==> src/rtl/mips_pkg.sv <==
// Shared constants for the fetch front end: word width, NOP encoding and the default reset PC.
package mips_pkg;
  localparam int WORD_W = 32;
  localparam logic [WORD_W-1:0] NOP_WORD = 32'h0000_0000;
  localparam logic [WORD_W-1:0] DEFAULT_RESET_PC = 32'h0000_0000;

  function automatic logic [WORD_W-1:0] word_align(input logic [WORD_W-1:0] addr);
    return {addr[WORD_W-1:2], 2'b00};
  endfunction
endpackage

==> src/rtl/fetch_fifo.sv <==
// Prefetch buffer: power-of-two circular FIFO with synchronous push, pop and flush.
module fetch_fifo #(
  parameter int DEPTH = 2,
  parameter int WIDTH = 64
) (
  input  logic                     clk,
  input  logic                     reset,
  input  logic                     push,
  input  logic [WIDTH-1:0]         push_data,
  input  logic                     pop,
  input  logic                     flush,
  output logic [WIDTH-1:0]         head_data,
  output logic [$clog2(DEPTH):0]   count,
  output logic                     empty
);
  localparam int AW = $clog2(DEPTH);
  localparam int CW = AW + 1;

  logic [WIDTH-1:0] mem [DEPTH];
  logic [AW-1:0]    rd_ptr;
  logic [AW-1:0]    wr_ptr;
  logic             do_push;
  logic             do_pop;

  assign empty     = (count == '0);
  assign do_pop    = pop && !empty;
  // A full buffer can still accept a push when the head leaves in the same cycle.
  assign do_push   = push && ((count != CW'(DEPTH)) || do_pop);
  assign head_data = mem[rd_ptr];

  always_ff @(posedge clk or negedge reset) begin
    if (!reset) begin
      rd_ptr <= '0;
      wr_ptr <= '0;
      count  <= '0;
    end else if (flush) begin
      rd_ptr <= '0;
      wr_ptr <= '0;
      count  <= '0;
    end else begin
      if (do_push) wr_ptr <= wr_ptr + 1'b1;
      if (do_pop)  rd_ptr <= rd_ptr + 1'b1;
      if (do_push && !do_pop)      count <= count + 1'b1;
      else if (do_pop && !do_push) count <= count - 1'b1;
    end
  end

  always_ff @(posedge clk) begin
    if (do_push && !flush) mem[wr_ptr] <= push_data;
  end
endmodule

==> src/rtl/instruction_fetch.sv <==
// Instruction fetch: credit-limited in-order prefetch into a small buffer, with branch
// redirect that flushes the buffer and discards responses still in flight.
module instruction_fetch
  import mips_pkg::*;
#(
  parameter logic [WORD_W-1:0] RESET_PC   = DEFAULT_RESET_PC,
  parameter int                FIFO_DEPTH = 2
) (
  input  logic              clk,
  input  logic              reset,
  output logic              imem_req,
  output logic [WORD_W-1:0] imem_addr,
  input  logic              imem_ready,
  input  logic              imem_rvalid,
  input  logic [WORD_W-1:0] imem_rdata,
  input  logic              branch_taken,
  input  logic [WORD_W-1:0] branch_target,
  input  logic              stall,
  output logic [WORD_W-1:0] next_instruction,
  output logic [WORD_W-1:0] pc_plus_4,
  output logic              inst_valid
);
  localparam int CW = $clog2(FIFO_DEPTH) + 1;
  localparam int EW = 2 * WORD_W;
  localparam logic [CW:0] CREDIT_LIMIT = (CW+1)'(FIFO_DEPTH);

  logic [WORD_W-1:0] pc;
  logic [WORD_W-1:0] resp_pc;
  logic [WORD_W-1:0] redirect_pc;
  logic [CW-1:0]     outstanding;
  logic [CW-1:0]     discard_count;
  logic [CW-1:0]     fifo_count;
  logic [CW:0]       credit_used;
  logic [EW-1:0]     head;
  logic              fifo_empty;
  logic              accept;
  logic              drop;
  logic              kept;
  logic              pop;

  assign redirect_pc = word_align(branch_target);
  // In-flight requests plus buffered words may never exceed the buffer size.
  assign credit_used = {1'b0, outstanding} + {1'b0, fifo_count};
  assign imem_req    = reset && !branch_taken && (credit_used < CREDIT_LIMIT);
  assign imem_addr   = pc;
  assign accept      = imem_req && imem_ready;
  assign drop        = imem_rvalid && (branch_taken || (discard_count != '0));
  assign kept        = imem_rvalid && !drop;
  assign pop         = !fifo_empty && !stall && !branch_taken;

  always_ff @(posedge clk or negedge reset) begin
    if (!reset) begin
      pc      <= RESET_PC;
      resp_pc <= RESET_PC;
    end else if (branch_taken) begin
      pc      <= redirect_pc;
      resp_pc <= redirect_pc;
    end else begin
      if (accept) pc      <= pc + 32'd4;
      if (kept)   resp_pc <= resp_pc + 32'd4;
    end
  end

  // Outstanding counts every request in flight, including ones already marked for discard.
  always_ff @(posedge clk or negedge reset) begin
    if (!reset) begin
      outstanding   <= '0;
      discard_count <= '0;
    end else begin
      outstanding <= outstanding + CW'(accept) - CW'(imem_rvalid);
      if (branch_taken)
        discard_count <= outstanding - CW'(imem_rvalid);
      else if (imem_rvalid && (discard_count != '0))
        discard_count <= discard_count - 1'b1;
    end
  end

  fetch_fifo #(
    .DEPTH (FIFO_DEPTH),
    .WIDTH (EW)
  ) u_fifo (
    .clk       (clk),
    .reset     (reset),
    .push      (kept),
    .push_data ({imem_rdata, resp_pc + 32'd4}),
    .pop       (pop),
    .flush     (branch_taken),
    .head_data (head),
    .count     (fifo_count),
    .empty     (fifo_empty)
  );

  assign inst_valid       = !fifo_empty;
  assign next_instruction = fifo_empty ? NOP_WORD : head[EW-1:WORD_W];
  assign pc_plus_4        = fifo_empty ? '0 : head[WORD_W-1:0];
endmodule

==> config.mk <==
export PLATFORM = ihp-sg13g2
export DESIGN_NAME = instruction_fetch
export DESIGN_NICKNAME = d
export VERILOG_FILES = /design/src/rtl/mips_pkg.sv /design/src/rtl/fetch_fifo.sv /design/src/rtl/instruction_fetch.sv
export SDC_FILE = /design/constraint.sdc
export NUM_CORES = 1
export LEC_CHECK = 0
export BUFFER_PORTS_ARGS = -buffer_cell sg13g2_buf_2
export CORE_ASPECT_RATIO = 2
export CORE_MARGIN = 20
export CORE_UTILIZATION = 57
export CTS_CLUSTER_SIZE = 5
export DETAILED_ROUTE_END_ITERATION = 12
export HOLD_SLACK_MARGIN = 0.03
export PLACE_DENSITY = 0.82
export SLEW_MARGIN = 20
export SYNTH_ARGS = -nofsm -noshare
export SYNTH_HDL_FRONTEND = slang
export SYNTH_SLANG_ARGS = --single-unit
==> constraint.sdc <==
create_clock -name clk -period 2.15 [get_ports clk]
set_clock_uncertainty 0.2 [all_clocks]
set_input_delay 0.5375 -clock clk [delete_from_list [all_inputs] [get_ports clk]]
set_output_delay 0.5375 -clock clk [all_outputs]
set_load 0.02 [all_outputs]
==> results of run 1 <==
cells by family (layout without fill, tap and decap cells):
family / Yosys count / in the layout / synth area share [%]
compound gates: 188 / 188 / 9.51
xor+xnor: 72 / 72 / 5.66
buf+inv: 118 / 353 / 5.67
flops: 192 / 192 / 50.9
mux: 81 / 81 / 7.96
other cells: 2 / 128 / 0.0786
simple gates: 416 / 416 / 20.2
report_power, final:
group          switching [mW]  internal [mW]
registers               0.489           6.47
clock network            1.08           2.21
logic                    1.04          0.986
total                    2.61           9.66
how the worst max path moves through the flow:
stage	start	end	slack, ns	depth (start not counted)
6_report	u_fifo.count[1]	pc_plus_4[28]	0.14	5
5_1_grt	u_fifo.rd_ptr	pc_plus_4[19]	0.01	5
4_1_cts	u_fifo.rd_ptr	pc_plus_4[19]	0.01	5
3_5_place_dp	reset	imem_addr[12]	0.13	8
3_3_place_gp	imem_rvalid	u_fifo.mem[1][50]	0.16	6
2_1_floorplan	branch_taken	imem_addr[15]	0.43	8
flip-flops by register name, summed over array words and instances, names as in the netlist:
register	cells
u_fifo.mem	124
imem_addr	30
resp_pc	30
discard_count	2
outstanding	2
u_fifo.count	2
u_fifo.rd_ptr	1
u_fifo.wr_ptr	1
cell type report:
cell class | instances | area [µm²]
Sequential cell | 192 | 9410
Fill cell | 1465 | 9170
Multi-Input combinational cell | 757 | 8000
Timing Repair Buffer | 288 | 2510
Clock buffer | 49 | 1500
Tie cell | 128 | 929
Inverter | 16 | 87.1
per-layer routing:
| layer | track usage, % | wire length, µm | up-vias |
|---|---|---|---|
| Metal5 | 0 | 19 | - |
| Metal4 | 0.423 | 1570 | 4 |
| Metal3 | 13.8 | 14700 | 206 |
| Metal2 | 25.7 | 19100 | 3752 |
| Metal1 | - | - | 4385 |
critical path: stages, from the launching register on:
cell and delay (ns):
dfrbpq_1 0.26, nor2_2 0.09, buf_2 0.14, buf_2 0.14
a21oi_1 0.13, buf_2 0.14
cell usage after synthesis:
| master | count | area share, % |
|---|---|---|
| a21o_1 | 8 | 0.55 |
| a21oi_1 | 75 | 3.7 |
| a221oi_1 | 3 | 0.24 |
| a22oi_1 | 3 | 0.18 |
| and2_1 | 6 | 0.29 |
| and3_1 | 6 | 0.41 |
| and4_1 | 7 | 0.55 |
| buf_1 | 65 | 2.6 |
| buf_2 | 19 | 0.93 |
| buf_4 | 12 | 0.94 |
| buf_8 | 6 | 0.77 |
| dfrbpq_1 | 192 | 51 |
| inv_1 | 16 | 0.47 |
| mux2_1 | 81 | 8.0 |
| nand2_1 | 174 | 6.8 |
| nand2b_1 | 67 | 3.3 |
| nand3_1 | 33 | 1.6 |
| nand3b_1 | 5 | 0.34 |
| nand4_1 | 26 | 1.5 |
| nor2_1 | 33 | 1.3 |
| nor2b_1 | 7 | 0.34 |
| nor2b_2 | 1 | 0.069 |
| nor3_1 | 23 | 1.1 |
| nor3_2 | 5 | 0.44 |
| nor4_1 | 4 | 0.24 |
| nor4_2 | 9 | 1.1 |
| o21ai_1 | 99 | 4.9 |
| or2_1 | 1 | 0.049 |
| or3_1 | 5 | 0.34 |
| or4_1 | 4 | 0.31 |
| tiehi | 1 | 0.039 |
| tielo | 1 | 0.039 |
| xnor2_1 | 58 | 4.6 |
| xor2_1 | 14 | 1.1 |
repair_timing:
item	CTS	global route
setup endpoints to repair	2	25
resized for setup	1	5
hold endpoints to repair	0	0
hold buffers	0	0
==> impl_summary.log, run 1 <==
[metrics] leakage power: about 720 nW
[metrics] # Max-Cap Violations: 0
[metrics] final worst-path cycle share: 93.3%
[metrics] worst vdd ir: about 0.018 V
[metrics] type of origin of the critical path: flip-flop
[metrics] number of diodes: 0
[metrics] TritonCTS clock tree: built
[metrics] Pwr per Cell Area: 547 nW/µm²
[metrics] clock sink count: roughly 190
[metrics] placed cell areas: ~21000 µm²
[metrics] post-route design area: 22400 µm²
[metrics] Setup WS pre-CTS: 0.129 ns
[metrics] post-detailed-routing wire length: about 35 mm
[metrics] All-Layer GR Usage: about a tenth
[metrics] most common cell after layout, fill and taps aside: dfrbpq_1
[metrics] minimum clock period: between 2 and 2.5 ns
[metrics] antenna violation net count after detailed routing: 0
[metrics] Hold Path Stages: 2
[metrics] count of pins over their slew limit: 0
[metrics] utilization of the core after routing: a little under three quarters
[metrics] Warnings, synthesis: 1
[metrics] drt via density: 5.84
[metrics] relative max-transition margin: 85.8%
[metrics] maximum clock insertion buffer count: 3
[metrics] post-route DRC violation count: 0
[metrics] number of vias after detailed routing: approximately 8300
[metrics] remaining global-route overflow: 0
[metrics] final net count: 1502
[metrics] min setup slack post-route: 0.145 ns
[metrics] Core Region: ~32000 µm²
[metrics] R2R Path End: u_fifo.mem[1][28]
[metrics] clock transition time at the flip-flop clock pins of the worst setup and hold paths: approximately 0.03 ns
[metrics] clock buffer count from CTS: 49
[metrics] Worst Hold End: u_fifo.mem[0][8]
[metrics] required time at the worst-slack endpoint: ~1.4 ns
[metrics] final-report hold violation count: 0
[metrics] wire length of the first global-routing pass: approximately 55 mm
[metrics] number of synthesized register bits: between 150 and 200
[metrics] Placement Rows: 66
[metrics] fraction of the yosys area taken by sequential cells: roughly half
[metrics] clock tree root buffer cell: buf_8
[metrics] Layout Cells excl Fill: ~1400
[metrics] RSZ-0062 raised after global routing: no
[metrics] worst hold slack across all endpoints: approximately 0.08 ns
[metrics] vias in the first global route: between 8000 and 9000
[metrics] number of buffer cells added on primary ports: 161
[metrics] endpoint arrival time on the critical path: 1.27 ns
[metrics] critical setup path kind: flip-flop to output port
[metrics] worst skew pair latency: between 0.3 and 0.4 ns
[metrics] overall die width: between 150 and 200 µm
[metrics] count of unique library cells instantiated by Yosys: 34
[metrics] peak clock frequency supported by timing: ~0.50 GHz
[metrics] count of boundary I/O pins: around 170
[metrics] share of post-route cells with drive strength above 1: around 18%
[metrics] violation count after the first detailed-route iteration: roughly 530
[metrics] max-fanout violation count: 1
[metrics] most frequent cells in the layout: dfrbpq_1 (191), buf_2 (176), nand2_1 (174)
[metrics] endpoint class of the critical path: output port
[metrics] post-CTS setup buffer count: 0
[metrics] number of well-tap cells placed: 0
[metrics] RePlAce Congestion: ~0.55
[metrics] cell area after synthesis: 18500 µm²
[metrics] full die area: 49300 µm²
[metrics] HPWL after detailed placement: 27.9 mm
[metrics] H-tree levels: 5
[metrics] synthesis-to-finish area growth: 21.6%
[metrics] mean instance size in the synthesized netlist: 17.3 µm²
[metrics] Reg2Reg Depth: 6
[metrics] Post-Synthesis Cells: 1069
[metrics] Max FO, Critical Path: 8
[metrics] pin count of the biggest net entering global routing: 17
[metrics] failing checks: max-fanout violations
[metrics] final routed wire length divided by cell count: ~25 µm
[metrics] initial antenna violation count: 0
[metrics] number of detailed-route iterations in the first pass: 5
[metrics] number of placed instances with taps included: 1381
[metrics] initial core utilization: between 50% and 60%
[metrics] outcome: finished with violations
[metrics] Min-Delay Startpoint: u_fifo.mem[0][8]
[metrics] worst reg2reg path startpoint: resp_pc[2]
[metrics] Worst R2R Setup Slack: roughly 0.35 ns
[metrics] final count of negative-setup-slack endpoints: 0
[metrics] final sum of negative setup slack: 0 ns
[metrics] Power Total: between 10 and 15 mW
[metrics] HP Class: flip-flop to flip-flop
[metrics] Die Height: between 200 and 300 µm
[metrics] Worst Max-Slew Pin Slew: 0.355 ns
No activity file was read; power rests on OpenSTA's default activity.
==> run 2: changes to the inputs <==
--- a/config.mk
+++ b/config.mk
@@ -13,6 +13,7 @@
 export DETAILED_ROUTE_END_ITERATION = 12
 export HOLD_SLACK_MARGIN = 0.03
 export PLACE_DENSITY = 0.82
+export RECOVER_POWER = 100
 export SLEW_MARGIN = 20
 export SYNTH_ARGS = -nofsm -noshare
 export SYNTH_HDL_FRONTEND = slang
==> constraint.sdc (replaced) <==
create_clock -name clk -period 2.3 [get_ports clk]
set_clock_uncertainty 0.2 [all_clocks]
set_input_delay 0.575 -clock clk [delete_from_list [all_inputs] [get_ports clk]]
set_output_delay 0.575 -clock clk [all_outputs]
set_load 0.02 [all_outputs]
==> run 2 against run 1 <==
  * The run still ends with max-fanout violations unresolved
  * Design area shrank 2.1%
  * Count of clock-buffer cells in the layout stayed put
  * Sequential cell count unchanged
  * Largest cell class unchanged
  * Wire length hardly changed
  * Critical path depth rose by 1
  * Clock power decreased by 7.0%
  * Worst hold slack worse by 0.0014 ns
  * Sequential power decreased by 6.6%
==> impl_summary.log, run 2 (synthesized netlist as in run 1, its figures left out) <==
[metrics] outcome: finished with violations (unchanged)
[metrics] failing checks: max-fanout violations (unchanged)
[metrics] vias in the first global route: 8530 (was 8450)
[metrics] drt via density: 5.91 (was 5.84)
[metrics] pin count of the biggest net entering global routing: 17 (unchanged)
[metrics] clock sink count: 192 (unchanged)
[metrics] peak clock frequency supported by timing: around 0.46 GHz
[metrics] initial antenna violation count: 0 (unchanged)
[metrics] clock tree root buffer cell: buf_8 (unchanged)
[metrics] number of buffer cells added on primary ports: 161 (unchanged)
[metrics] worst vdd ir: 0.0117 V (was 0.0176 V)
[metrics] Max FO, Critical Path: 8 (unchanged)
[metrics] cell repeated most along the worst path: buf_2 (unchanged)
[metrics] TritonCTS clock tree: built (unchanged)
[metrics] violation count after the first detailed-route iteration: 438 (was 534)
[metrics] count of boundary I/O pins: 168 (unchanged)
[metrics] number of vias after detailed routing: 8386 (was 8347)
[metrics] final sum of negative setup slack: 0 ns (unchanged)
[metrics] required time at the worst-slack endpoint: 1.52 ns (was 1.41 ns)
[metrics] Setup WS pre-CTS: 0.235 ns (was 0.129 ns)
[metrics] endpoint arrival time on the critical path: 1.38 ns (was 1.27 ns)
[metrics] clock buffer count from CTS: 49 (unchanged)
[metrics] share of post-route cells with drive strength above 1: 9.65% (was 17.8%)
[metrics] worst setup path start: u_fifo.rd_ptr (was u_fifo.count[1])
[metrics] Pwr per Cell Area: 518 nW/µm² (was 547 nW/µm²)
[metrics] number of flip-flops in the largest register: 124 (unchanged)
[metrics] HP Class: flip-flop to flip-flop (unchanged)
[metrics] maximum clock insertion buffer count: 3 (unchanged)
[metrics] top register by number of flip-flops: u_fifo.mem (unchanged)
[metrics] hold buffers post-CTS: 0 (unchanged)
[metrics] Power Total: 11.4 mW (was 12.3 mW)
[metrics] Worst Max-Slew Pin Slew: 0.518 ns (was 0.355 ns)
[metrics] full die area: 49300 µm² (unchanged)
[metrics] R2R Path End: imem_addr[27] (was u_fifo.mem[1][28])
[metrics] HPWL after detailed placement: 28.0 mm (was 27.9 mm)
[metrics] Placement Rows: 66 (unchanged)
[metrics] delay of the slowest cell on the worst path: 0.28 ns (was 0.26 ns)
[metrics] max-fanout violation count: 1 (unchanged)
[metrics] Reg2Reg Depth: 5 (was 6)
[metrics] CP Buf/Inv Count: 4 (was 3)
[metrics] Worst R2R Setup Slack: 0.40 ns (was 0.35 ns)
[metrics] post-CTS setup buffer count: 0 (unchanged)
[metrics] post-detailed-routing wire length: 35.4 mm (about the same)
[metrics] count of pins over their slew limit: 0 (unchanged)
[metrics] worst skew pair latency: 0.37 ns (about the same)
[metrics] number of well-tap cells placed: 0 (unchanged)
[metrics] final net count: 1491 (was 1502)
[metrics] H-tree levels: 5 (unchanged)
[metrics] total of cells resized after clock tree synthesis: 0 (was 1)
[metrics] most common cell after layout, fill and taps aside: dfrbpq_1 (unchanged)
[metrics] Worst path top cell family by delay: buffers and inverters (unchanged)
[metrics] All-Layer GR Usage: 9.65% (was 9.60%)
[metrics] utilization of the core after routing: 69.5% (was 71.0%)
[metrics] type of origin of the critical path: flip-flop (unchanged)
[metrics] Critical Path Sink: pc_plus_4[6] (was pc_plus_4[28])
[metrics] remaining global-route overflow: 0 (unchanged)
[metrics] post-route DRC violation count: 0 (unchanged)
[metrics] minimum clock period: 2.15 ns
[metrics] leakage power: 727 nW (was 718 nW)
[metrics] final count of negative-setup-slack endpoints: 0 (unchanged)
[metrics] initial core utilization: 58.4% (unchanged)
[metrics] logic depth of the worst path, buffers included: 6 (was 5)
[metrics] Filler cells: 1547 (was 1465)
[metrics] number of placed instances with taps included: 1370 (was 1381)
[metrics] # Max-Cap Violations: 0 (unchanged)
[metrics] overall die width: 167 µm (unchanged)
[metrics] clock transition time at the flip-flop clock pins of the worst setup and hold paths: 0.03 ns (about the same)
[metrics] Worst path slowest cell: dfrbpq_1 (unchanged)
[metrics] critical setup path kind: flip-flop to output port (unchanged)
[metrics] final routed wire length divided by cell count: 24.9 µm (was 24.7 µm)
[metrics] Core Region: 31600 µm² (unchanged)
[metrics] antenna violation net count after detailed routing: 0 (unchanged)
[metrics] most frequent cells in the layout: dfrbpq_1 (192), buf_1 (190), nand2_1 (174) (was dfrbpq_1 (191), buf_2 (176), nand2_1 (174))
[metrics] number of detailed-route iterations in the first pass: 5 (unchanged)
[metrics] endpoint class of the critical path: output port (unchanged)
[metrics] Die Height: 295 µm (unchanged)
[metrics] FF+latch area: 9410 µm² (about the same)
[metrics] synthesis-to-finish area growth: 19.0% (was 21.6%)
[metrics] worst reg2reg path startpoint: imem_addr[2] (was resp_pc[2])
[metrics] worst-path cell chain: buf_8, buf_2, buf_1, nand2b_1, a21oi_1, buf_2 (was nor2_2, buf_2, buf_2, a21oi_1, buf_2)
[metrics] final worst-path cycle share: a little over nine tenths
[metrics] min setup slack post-route: 0.146 ns (was 0.145 ns)
[metrics] Multi-input gate area: 7860 µm² (was 8000 µm²)
[metrics] relative max-transition margin: 79.3% (was 85.8%)
[metrics] Min-Delay Startpoint: u_fifo.mem[0][11] (was u_fifo.mem[0][8])
[metrics] Layout Cells excl Fill: 1419 (was 1430)
[metrics] RSZ-0062 raised after global routing: no (unchanged)
[metrics] final-report hold violation count: 0 (unchanged)
[metrics] wire length of the first global-routing pass: 55.6 mm (was 55.3 mm)
[metrics] RePlAce Congestion: 0.551 (was 0.554)
[metrics] number of diodes: 0 (unchanged)
==> run 2: cell types whose count changed in the layout (fill, tap and decap cells not counted), moves of 5 or more <==
cell	change
buf_1	+90
buf_2	-90
buf_4	-10
nor4_1	+9
nor4_2	-9
nor3_1	+5
nor3_2	-5
==> run 2: tightest hold or removal path, delay by kind of cell, from the launching register on <==
kind | cells | cell delay, ns
AOI/OAI and AO/OA | 1 | 0.04
DFF | 1 | 0.17
and+or+nand+nor | 1 | 0.03
==> run 2: per-stage QoR <==
| step | hold WS [ns] | instance area (µm²) |
|---|---|---|
| 3_5_place_dp | 0.0759 | 20800 |
| 5_1_grt | 0.0920 | 22000 |
| 2_1_floorplan | 0.0626 | 19400 |
| 4_1_cts | 0.0835 | 22300 |
| 6_report | 0.0797 | 22000 |
| 3_3_place_gp | 0.0709 | 20800 |
==> run 2: layout make-up <==
cell class	instances	area share [%]
clock buffers	49	6.85
multi-input cells	757	35.8
tie cells	128	4.23
flip-flops and latches	192	42.8
repair buffers	277	9.93
inverters	16	0.396
==> run 2: worst min-delay path by stage <==
stage                         to  cells after the start
6_report       u_fifo.mem[0][11]                      2
3_5_place_dp   u_fifo.mem[0][11]                      2
4_1_cts         u_fifo.mem[1][5]                      2
3_3_place_gp   u_fifo.mem[1][20]                      2
2_1_floorplan  u_fifo.mem[1][30]                      2
5_1_grt        u_fifo.mem[1][24]                      2
==> run 2: routing by layer <==
metal / vias to the layer above / global-route usage, % / wire (µm)
Metal1: 4353 / - / -
Metal2: 3799 / 25.7 / 18800
Metal3: 234 / 13.9 / 14700
Metal4: 0 / 0.515 / 1840
Metal5: - / 0 / 0
==> run 2: where the power goes <==
group | switching (mW) | internal [mW]
Clock | 0.988 | 2.06
Sequential | 0.457 | 6.04
Combinational | 0.974 | 0.861
Total | 2.42 | 8.97
==> run 3: changes to the inputs <==
--- a/config.mk
+++ b/config.mk
@@ -8,13 +8,14 @@
 export BUFFER_PORTS_ARGS = -buffer_cell sg13g2_buf_2
 export CORE_ASPECT_RATIO = 2
 export CORE_MARGIN = 20
-export CORE_UTILIZATION = 57
+export CORE_UTILIZATION = 58
 export CTS_CLUSTER_SIZE = 5
 export DETAILED_ROUTE_END_ITERATION = 12
 export HOLD_SLACK_MARGIN = 0.03
-export PLACE_DENSITY = 0.82
+export PLACE_DENSITY = 0.83
 export RECOVER_POWER = 100
 export SLEW_MARGIN = 20
 export SYNTH_ARGS = -nofsm -noshare
 export SYNTH_HDL_FRONTEND = slang
+export SYNTH_HIERARCHICAL = 1
 export SYNTH_SLANG_ARGS = --single-unit
==> run 3 against run 2 <==
  * Sequential cell count is 4 higher
  * Register-to-register slack worse by 0.10 ns
  * Clock power rose by 1%
  * Worst hold slack better by 0.035 ns
  * The run still ends with max-fanout violations unresolved
  * Highest routed layer unchanged
  * Design area rose by 2.1%
  * Largest power group unchanged
  * Sequential share of layout area about the same
==> impl_summary.log, run 3 <==
[metrics] outcome: finished with violations (unchanged)
[metrics] failing checks: max-fanout violations (unchanged)
[metrics] full die area: 49700 µm² (was 49300 µm²)
[metrics] peak clock frequency supported by timing: 0.459 GHz (was 0.464 GHz)
[metrics] CP Buf/Inv Count: 3 (was 4)
[metrics] Pwr per Cell Area: 510 nW/µm² (was 518 nW/µm²)
[metrics] Warnings, synthesis: 4 (was 1)
[metrics] final count of negative-setup-slack endpoints: 0 (unchanged)
[metrics] post-route DRC violation count: 0 (unchanged)
[metrics] worst hold slack across all endpoints: 0.115 ns (was 0.0797 ns)
[metrics] most frequent cells in the layout: mux2_1 (209), dfrbpq_1 (195), buf_1 (174) (was dfrbpq_1 (192), buf_1 (190), nand2_1 (174))
[metrics] pin count of the biggest net entering global routing: 17 (unchanged)
[metrics] library cell with the highest instance count after synthesis: mux2_1 (was dfrbpq_1)
[metrics] worst reg2reg path startpoint: u_fifo/count[0] (was imem_addr[2])
[metrics] Post-Synthesis Cells: 932 (was 1069)
[metrics] type of origin of the critical path: flip-flop (unchanged)
[metrics] final routed wire length divided by cell count: 26.4 µm (was 24.9 µm)
[metrics] leakage power: 734 nW (was 727 nW)
[metrics] synthesized-area fraction occupied by and/or/nand/nor cells: 14.7% (was 20.2%)
[metrics] drt via density: 5.77 (was 5.91)
[metrics] Min-Delay Startpoint: u_fifo/mem[0][46] (was u_fifo.mem[0][11])
[metrics] utilization of the core after routing: 70.4% (was 69.5%)
[metrics] # Max-Cap Violations: 0 (unchanged)
[metrics] RePlAce Congestion: 0.531 (was 0.551)
[metrics] relative contribution of the clock network to total power: 27.0% (was 26.8%)
[metrics] vias in the first global route: 7900 (was 8530)
[metrics] number of vias after detailed routing: 7525 (was 8386)
[metrics] xor/xnor cell area share of the yosys netlist: 5.20% (was 5.66%)
[metrics] most common cell after layout, fill and taps aside: mux2_1 (was dfrbpq_1)
[metrics] Power Total: 11.4 mW (about the same)
[metrics] Worst path slowest cell: dfrbpq_2 (was dfrbpq_1)
[metrics] cell-internal power: 9.29 mW (was 8.97 mW)
[metrics] wire length of the first global-routing pass: 53.0 mm (was 55.6 mm)
[metrics] clock sink count: 196 (was 192)
[metrics] cell area after synthesis: 19000 µm² (was 18500 µm²)
[metrics] required time at the worst-slack endpoint: 1.52 ns (about the same)
[metrics] overall die width: 168 µm (was 167 µm)
[metrics] Placement Rows: 66 (unchanged)
[metrics] remaining global-route overflow: 0 (unchanged)
[metrics] Metal4 track demand over resource in global routing: 0.964% (was 0.515%)
[metrics] post-detailed-routing wire length: 34.5 mm (was 35.4 mm)
[metrics] count of pins over their slew limit: 0 (unchanged)
[metrics] number of well-tap cells placed: 0 (unchanged)
[metrics] clock transition time at the flip-flop clock pins of the worst setup and hold paths: 0.03 ns (about the same)
[metrics] top register by number of flip-flops: u_fifo/mem (was u_fifo.mem)
[metrics] Metal3 GRT Util: 12.9% (was 13.9%)
[metrics] number of flip-flops in the largest register: 128 (was 124)
[metrics] final worst-path cycle share: 94.7% (was 93.7%)
[metrics] share of post-route cells with drive strength above 1: 10.9% (was 9.65%)
[metrics] switching part of the total: 18.7% (was 21.2%)
[metrics] fraction of the yosys area taken by sequential cells: 50.6% (was 50.9%)
[metrics] list of most frequent post-synthesis cells: mux2_1 (209), dfrbpq_1 (196), nor2b_1 (72) (was dfrbpq_1 (192), nand2_1 (174), o21ai_1 (99))
[metrics] HPWL after detailed placement: 27.4 mm (was 28.0 mm)
[metrics] worst-path cell chain: buf_1, buf_2, mux2_1, nor2b_1, buf_1 (was buf_8, buf_2, buf_1, nand2b_1, a21oi_1, buf_2)
[metrics] HP Class: flip-flop to flip-flop (unchanged)
[metrics] Die Height: 296 µm (was 295 µm)
[metrics] number of diodes: 0 (unchanged)
[metrics] RSZ-0062 raised after global routing: no (unchanged)
[metrics] synthesis-to-finish area growth: 18.2% (was 19.0%)
[metrics] final sum of negative setup slack: 0 ns (unchanged)
[metrics] relative max-transition margin: 74.0% (was 79.3%)
[metrics] area fraction of the dominant cell type after synthesis: 50.6% (was 50.9%)
[metrics] worst vdd ir: 0.0115 V (was 0.0117 V)
[metrics] global route hottest layer: Metal2 (unchanged)
[metrics] Global Route Metal2 Usage: 24.7% (was 25.7%)
[metrics] ranking of synthesized cells by area: dfrbpq_1 (51%), mux2_1 (20%), xnor2_1 (3.6%), nor2b_1 (3.4%), nand2_1 (2.1%) (was dfrbpq_1 (51%), mux2_1 (8.0%), nand2_1 (6.8%), o21ai_1 (4.9%), xnor2_1 (4.6%))
[metrics] Max FO, Critical Path: 8 (unchanged)
[metrics] maximum clock insertion buffer count: 3 (unchanged)
[metrics] clock buffer count from CTS: 49 (unchanged)
[metrics] hold buffers post-CTS: 0 (unchanged)
[metrics] combinational cell fraction of total power: 16.4% (was 16.1%)
[metrics] combinational family with the most area after synthesis: multiplexers (was simple AND/OR/NAND/NOR gates)
[metrics] critical setup path kind: flip-flop to output port (unchanged)
[metrics] H-tree levels: 5 (unchanged)
[metrics] endpoint class of the critical path: output port (unchanged)
[metrics] number of detailed-route iterations in the first pass: 5 (unchanged)
[metrics] mean instance size in the synthesized netlist: 20.4 µm² (was 17.3 µm²)
[metrics] Synth area leader: dfrbpq_1 (unchanged)
[metrics] final net count: 1373 (was 1491)
[metrics] dominant synthesized flop cell: dfrbpq_1 (unchanged)
[metrics] share of cell area taken by muxes after synthesis: 20.0% (was 7.96%)
[metrics] min setup slack post-route: 0.121 ns (was 0.146 ns)
[metrics] initial core utilization: 59.6% (was 58.4%)
[metrics] worst skew pair latency: 0.37 ns (about the same)
[metrics] count of unique library cells instantiated by Yosys: 35 (was 34)
[metrics] number of synthesized register bits: 196 (was 192)
[metrics] cell repeated most along the worst path: buf_1 (was buf_2)
[metrics] initial antenna violation count: 0 (unchanged)
[metrics] max-fanout violation count: 1 (unchanged)
[metrics] worst setup path start: u_fifo/rd_ptr (was u_fifo.rd_ptr)
[metrics] antenna violation net count after detailed routing: 0 (unchanged)
[metrics] delay of the slowest cell on the worst path: 0.26 ns (was 0.28 ns)
[metrics] share of the synthesized area in compound gates (AO/OA/AOI/OAI): 3.37% (was 9.51%)
[metrics] total of cells resized after clock tree synthesis: 0 (unchanged)
[metrics] Worst path top cell family by delay: buffers and inverters (unchanged)
[metrics] minimum clock period: 2.18 ns (was 2.15 ns)
[metrics] Setup WS pre-CTS: 0.148 ns (was 0.235 ns)
[metrics] All-Layer GR Usage: 9.28% (was 9.65%)
[metrics] endpoint arrival time on the critical path: 1.40 ns (was 1.38 ns)
[metrics] clock tree root buffer cell: buf_8 (unchanged)
[metrics] final-report hold violation count: 0 (unchanged)
[metrics] part of the total power dissipated in sequential elements: 56.6% (was 57.1%)
[metrics] TritonCTS clock tree: built (unchanged)
[metrics] number of buffer cells added on primary ports: 163 (was 161)
[metrics] Worst Max-Slew Pin Slew: 0.651 ns (was 0.518 ns)
[metrics] count of boundary I/O pins: 168 (unchanged)
[metrics] switching power: 2.14 mW (was 2.42 mW)
[metrics] violation count after the first detailed-route iteration: 459 (was 438)
[metrics] Core Region: 31900 µm² (was 31600 µm²)
[metrics] post-CTS setup buffer count: 0 (unchanged)
run 3: cell count changes after synthesis, moves of 8 or more:
cell      delta
a21oi_1     -61
nor2b_1     +65
xnor2_1     -11
buf_8        +8
nand2b_1    -60
buf_1       -28
mux2_1     +128
nand2_1    -118
o21ai_1     -62
run 3: cells by family after synthesis:
| kind of cell | after synthesis |
|---|---|
| other cells | 2 |
| simple gates | 294 |
| flops | 196 |
| buf+inv | 98 |
| xor+xnor | 68 |
| compound gates | 65 |
| mux | 209 |
run 3: cell type report:
type | count | area [µm²]
Sequential cell | 196 | 9600
Fill cell | 1448 | 9410
Multi-Input combinational cell | 636 | 8120
Timing Repair Buffer | 263 | 2090
Clock buffer | 49 | 1500
Tie cell | 134 | 973
Inverter | 23 | 125
Clock inverter | 4 | 21.8
run 3: worst paths after layout:
check / end / slack, ns / cells after the start
min: u_fifo/mem[0][46] / 0.11 / 1
max: pc_plus_4[10] / 0.12 / 5
max reg2reg: u_fifo/mem[0][4] / 0.30 / 9
min reg2reg: u_fifo/mem[0][46] / 0.11 / 1
min in group asynchronous: imem_addr[16] / 0.35 / 1
max in group asynchronous: imem_addr[3] / 0.80 / 4
run 3: per-layer routing:
metal / share of wire, % / wire (µm) / vias up
Metal5: 0 / 0 / -
Metal3: 41 / 14000 / 180
Metal2: 54 / 18600 / 3344
Metal1: - / - / 4001
Metal4: 5.4 / 1860 / 0
run 3: power by group through the flow:
stage	Combinational, mW	Sequential [mW]	Clock (mW)
2_1_floorplan	1.53	6.38	0
3_3_place_gp	1.85	6.47	0
3_5_place_dp	1.91	6.52	0
4_1_cts	1.93	6.49	3.13
5_1_grt	2.04	6.56	3.26
6_report	1.87	6.48	3.09
run 3: stage by stage:
| step | std cells | instance area (µm²) |
|---|---|---|
| 2_1_floorplan | 1064 | 19900 |
| 3_3_place_gp | 1252 | 21200 |
| 3_5_place_dp | 1252 | 21200 |
| 4_1_cts | 1305 | 22800 |
| 5_1_grt | 1305 | 22400 |
| 6_report | 1305 | 22400 |
